`src/rtl/pipe_reg_elastic.sv`:
```
// rtl/pipe_reg_elastic.sv - elastic DEPTH-stage pipeline register with optional skid slot
// Empty stages always load, so bubbles collapse; clear flushes valid state only.
module pipe_reg_elastic #(
  parameter  int WIDTH = 8,
  parameter  int DEPTH = 2,
  parameter  int SKID  = 1,
  localparam int CW    = $clog2(DEPTH + 2)
) (
  input  logic             clk,
  input  logic             reset_n,
  input  logic             clear,
  input  logic             in_valid,
  output logic             in_ready,
  input  logic [WIDTH-1:0] in_data,
  output logic             out_valid,
  input  logic             out_ready,
  output logic [WIDTH-1:0] out_data,
  output logic [CW-1:0]    count
);

  logic [DEPTH-1:0] v_q, v_d;
  logic [WIDTH-1:0] d_q [DEPTH];
  logic [WIDTH-1:0] d_d [DEPTH];
  logic [CW-1:0]    count_q, count_d;

  logic [DEPTH-1:0] rdy;
  logic [DEPTH-1:0] stg_v;
  logic [WIDTH-1:0] stg_d [DEPTH];
  logic             src_v;
  logic [WIDTH-1:0] src_d;
  logic             in_hs;
  logic             out_hs;

  // rdy[i]: some stage at or after i is empty, or the sink takes the last word
  always_comb begin
    for (int i = 0; i < DEPTH; i++) begin
      rdy[i] = out_ready;
      for (int j = i; j < DEPTH; j++) begin
        if (!v_q[j]) rdy[i] = 1'b1;
      end
    end
  end

  assign out_valid = v_q[DEPTH-1] & ~clear;
  assign out_data  = d_q[DEPTH-1];
  assign count     = count_q;
  assign in_hs     = in_valid & in_ready;
  assign out_hs    = out_valid & out_ready;

  if (SKID != 0) begin : g_skid
    logic             sv_q, sv_d;
    logic [WIDTH-1:0] sd_q, sd_d;

    // Registered ready: the skid slot absorbs the word taken while S0 was blocked
    assign in_ready = reset_n & ~clear & ~sv_q;
    assign src_v    = sv_q | in_hs;
    assign src_d    = sv_q ? sd_q : in_data;

    always_comb begin
      sv_d = sv_q;
      sd_d = sd_q;
      if (clear || rdy[0]) begin
        sv_d = 1'b0;
      end else if (in_hs) begin
        sv_d = 1'b1;
        sd_d = in_data;
      end
    end

    always_ff @(posedge clk or negedge reset_n) begin
      if (!reset_n) begin
        sv_q <= 1'b0;
        sd_q <= '0;
      end else begin
        sv_q <= sv_d;
        sd_q <= sd_d;
      end
    end
  end else begin : g_direct
    assign in_ready = reset_n & ~clear & rdy[0];
    assign src_v    = in_hs;
    assign src_d    = in_data;
  end

  always_comb begin
    stg_v[0] = src_v;
    stg_d[0] = src_d;
    for (int i = 1; i < DEPTH; i++) begin
      stg_v[i] = v_q[i-1];
      stg_d[i] = d_q[i-1];
    end
  end

  always_comb begin
    v_d = v_q;
    for (int i = 0; i < DEPTH; i++) begin
      d_d[i] = d_q[i];
      if (rdy[i]) begin
        v_d[i] = stg_v[i];
        if (stg_v[i]) d_d[i] = stg_d[i];
      end
    end
    if (clear) v_d = '0;
  end

  always_comb begin
    count_d = count_q;
    if (clear) begin
      count_d = '0;
    end else if (in_hs && !out_hs) begin
      count_d = count_q + CW'(1);
    end else if (out_hs && !in_hs) begin
      count_d = count_q - CW'(1);
    end
  end

  always_ff @(posedge clk or negedge reset_n) begin
    if (!reset_n) begin
      v_q     <= '0;
      count_q <= '0;
      for (int i = 0; i < DEPTH; i++) d_q[i] <= '0;
    end else begin
      v_q     <= v_d;
      count_q <= count_d;
      for (int i = 0; i < DEPTH; i++) d_q[i] <= d_d[i];
    end
  end

endmodule

```
`config.mk`:
```
export PLATFORM = asap7
export DESIGN_NAME = pipe_reg_elastic
export DESIGN_NICKNAME = d
export VERILOG_FILES = /design/src/rtl/pipe_reg_elastic.sv
export SDC_FILE = /design/constraint.sdc
export NUM_CORES = 1
export LEC_CHECK = 0
export ABC_AREA = 1
export BUFFER_PORTS_ARGS = -buffer_cell BUFx2_ASAP7_75t_R
export CAP_MARGIN = 15
export CORE_MARGIN = 1.5
export CORE_UTILIZATION = 50
export CORNER = BC
export CTS_CLUSTER_SIZE = 12
export DETAILED_ROUTE_END_ITERATION = 16
export MAX_ROUTING_LAYER = M5
export PLACE_DENSITY = 0.82
export SLEW_MARGIN = 5
export SYNTH_ARGS = -nofsm -noshare
export SYNTH_HDL_FRONTEND = slang
export SYNTH_SLANG_ARGS = --single-unit
```
`constraint.sdc`:
```
# times in ps, capacitances in fF
create_clock -name clk -period 240 [get_ports clk]
set_input_delay 72 -clock clk [delete_from_list [all_inputs] [get_ports clk]]
set_output_delay 72 -clock clk [all_outputs]
set_load 5 [all_outputs]
```
Yosys cells after proc, flatten, opt, wreduce, memory -nomap -nowiden --
Cells that the tools add are included.
Word-level totals: register bits 29, input bits 13, word-level logic and storage cells 42
Cells by class: bitwise gates (word level) 9, mux-type cells 12, add/subtract/negate cells 2, reduce and logical (&&, ||, !) cells 12
Operator list (number):
- two-way mux 2 bit | 4
- two-way mux 8 bit | 1
- two-way mux 1 bit | 7
- AND reduction 2 bit | 3
- nonzero test 2 bit | 3
- bitwise AND 1 bit | 5
- NOT 1 bit | 3
- nonzero test 3 bit | 1
- adder 2 x 1 -> 2 bit, second input constant | 1
- logical AND 1 bit | 2
- logical NOT 1 bit | 2
- subtractor 2 x 1 -> 2 bit, second input constant | 1
- logical OR 1 bit | 1
- OR 1 bit | 1

Logic depth before layout (Yosys ltp) --
depth in word-level cells 9, depth in mapped cells 9, depth with buffers taken out 7

Worst setup path before layout --
Ideal clock, no wire load.
kind input port to flip-flop, start point in clear, end point reg d_q[14] in the netlist's numbering, setup slack 31.8 ps, library setup time 14.6 ps, data arrival time 193.6 ps, stages 8, data required time 225.4 ps, path buffers 2, path through BUFx5 -> NOR2x2 -> NAND2x2 -> AND2x4 -> NOR2x2 -> BUFx6f -> NOR2x1 -> AO21x2
On the way: cells in the longest elaborated chain, start to end 6
Ends and longest elaborated chain:
- from (decl) | line 11 | input logic clear,
- NOT 1 bit | line 55 | assign in_ready = reset_n & ~clear & ~sv_q;
- bitwise AND 1 bit (2 in series) | line 55
- net in_ready | line 13 | output logic in_ready,
- bitwise AND 1 bit | line 47 | assign in_hs = in_valid & in_ready;
- OR 1 bit | line 56 | assign src_v = sv_q | in_hs;
- AND reduction 2 bit (no line)
- to (decl) | line 22 | logic [WIDTH-1:0] d_q [DEPTH];
The timed path passes the listed nets, and every way through them passes these cells. A chain may end at the register's enable or synchronous reset.

Final worst setup path --
start point reg g_skid.sv_q, end point out in_ready
On the way: cells in the longest elaborated chain, start to end 2
Ends and longest elaborated chain:
- from (decl) | line 51 | logic sv_q, sv_d;
- from (signal assigned) | line 75 | sv_q <= sv_d;
- NOT 1 bit | line 55
- bitwise AND 1 bit | line 55
- to (decl) | line 13
No other way between the ends.

==> impl_metrics.toml <==
[power]
p_per_area_mw_per_mm2 = 17700
total_power_mw = 0.468
leakage_nw = 12.6
ir_drop_mv = 3.36

[timing]
clock.fmax_mhz = 4710
rsz0062_at_grt = "false"
tightest_slew_ps = 94.2
fin_crit_ps = 212
slew_headroom_pct = 70.6
finClkSkew_ps = 3.06
whs_ps = 47.5
fin_tns_setup_ps = 0
maxSlewViolCount = 0
setup_viol = 0
fin_crit_sh_pct = 88.5
hold_viol_final = 0

[floorplan]
dieArea_sq_um = 92.9
rows = 24
die-width_um = 9.64
start_util_pct = 51.6
coreArea_sq_um = 42.7
pin_count = 25
dieHeight_um = 9.64

[clock_tree]
insertion_delay_ps = 36
htree_num_levels = 2
cts_buffer_depth = 2
cts_made_buffers = 5
ctsHoldBuffers = 0
path_clk_slew_ps = 21
post_cts_resize_count = 0
clk_root_buffer_cell = "BUFx2"
clock_sinks = 29
cts_setup_buffers = 0
cts_tree = "built"

[worst_setup_path]
worst_ep_arrival_time_ps = 140
cp_max_fo = 2
slowest_stage = "DFFASRHQNx1"
setup.worst_path.class = "flip-flop to output pin"
critPathLaunchType = "flip-flop"
cp_data_required_time_ps = 168
cp_num_buf_inv = 1
critPathCaptureType = "output pin"
critPathTopFamily = "flip-flops"
crit_chain = "NAND2x2 > NOR2x2 > BUFx2"
cp_slowest_stage_delay_ps = 51

[grt]
overflow = 0
grt_max_degree = 30
grt_pass1_vias = 1323
grt_pass1_wl_um = 583
grtUsageTotal_pct = 6.51

[synth]
synth_area_per_cell_sq_um = 0.145
synth-seq-cells = 29
synth_area_leaders = "DFFASRHQNx1 50%, NAND2x1 8.7%, NOR2x1 7.9%"
syn-cell-area_sq_um = 22.0
ys_warn_count = 1
ys_types = 21
yosysTopAreaCell = "DFFASRHQNx1"
netlist_instances = 152
ys_seq_area_share_pct = 49.9
synth_top_area_share_pct = 49.9

[placed_design]
placement.io_buffers = 24
hpwl_um = 269
gp_congestion = 0.545
dpl.cell_count = 241

[final_layout]
finish.utilization_pct = 61.8
area_growth_pct = 19.8
drive_gt1_share_pct = 32.8
fill_cells = 219
diodes = 0
final_nets = 213
final_cell_mix = "29 x BUFx2, 29 x DFFASRHQNx1, 29 x TIEHIx1"
finalNonFillerCells = 249

[route]
wirelength_um = 342
first_iter_violations = 18
detail-route-antenna-nets = 0
firstDrtPassIters = 3
wl_m3_um = 166
routed_via_density = 5.44
drt-wirelength-per-cell_um = 1.37
vias = 1354
wl_m2_um = 134
route.top_layer_used = "M5"
drc = 0
wl_m4_um = 25

[status]
status = "finished, final reports clean"

[flow_run]
cap_violations = 0

[worst_hold_path]
hp-class = "flip-flop to flip-flop"
metal layers:
| layer | track usage, % | up-vias |
|---|---|---|
| M6 | - | 0 |
| M4 | 1.76 | 20 |
| M2 | 11.1 | 730 |
| M7 | - | - |
| M3 | 9.62 | 67 |
| M1 | - | 537 |
| M5 | 1.96 | 0 |
area by class of cell:
cell class                      instances  area, sq um  area share (%)
Sequential cell                        29         11.0            41.7
Multi-Input combinational cell         93         9.11            34.5
Timing Repair Buffer                   27         2.01            7.62
Tap cell                               48         1.40            5.30
Tie cell                               29         1.27            4.81
Clock buffer                            8        0.948            3.59
Inverter                               15        0.656            2.49
Yosys cell counts:
master        n
INVx1        15
BUFx6f        2
AOI21x1       2
OAI21x1       4
BUFx5         1
NAND2x1      22
NOR2x2        2
AND2x2        1
NAND2x2       2
AND3x1        2
NAND3x1       1
BUFx3         1
DFFASRHQNx1  29
AO21x2        8
AND2x4        1
NOR2x1       20
NOR3x1        1
BUFx2        10
TIEHIx1       1
AO21x1       10
OA21x2       17
stage by stage:
step | cell area (sq um) | setup slack [ps]
2_1_floorplan | 23.3 | 31.8
3_3_place_gp | 25.4 | 34.3
3_5_place_dp | 25.4 | 30.5
4_1_cts | 26.4 | 27.0
5_1_grt | 26.4 | 22.7
6_report | 26.4 | 27.7
worst reg2reg max path, stage by stage (launching register included):
cell	delay, ps
DFFASRHQNx1	51
NAND2x2	19
NOR2x2	12
NAND2x2	14
AND2x4	18
NOR2x2	25
NOR2x1	13
AO21x2	14
registers in the layout, summed over array words and instances (netlist names):
name / count
d_q: 8
g_skid.sd_q: 8
count: 2
v_q: 2
out_data: 8
g_skid.sv_q: 1
cells by family after synthesis:
family / synth area share [%]
AND/OR/NAND/NOR: 22.6
AO/OA/AOI/OAI: 18.7
flip-flops: 49.9
buffers and inverters: 8.54
other: 0.199
where the power goes:
| part | internal [mW] | total (mW) | switching (mW) |
|---|---|---|---|
| Combinational | 0.0503 | 0.119 | 0.0691 |
| Clock | 0.0931 | 0.155 | 0.0623 |
| Sequential | 0.179 | 0.193 | 0.0137 |
worst paths after layout:
kind / from / to / slack (ps) / cells after the start
worst max-delay path: g_skid.sv_q / in_ready / 28 / 3
worst min-delay path: d_q[8] / out_data[0] / 47 / 2
worst max register to register: g_skid.sv_q / d_q[12] / 62 / 7
worst min register to register: d_q[8] / out_data[0] / 47 / 2
max in group asynchronous: reset_n / out_data[6] / 167 / 2
min in group asynchronous: reset_n / g_skid.sd_q[0] / 54 / 2
Note: power is estimated with default switching activity, not from simulation.
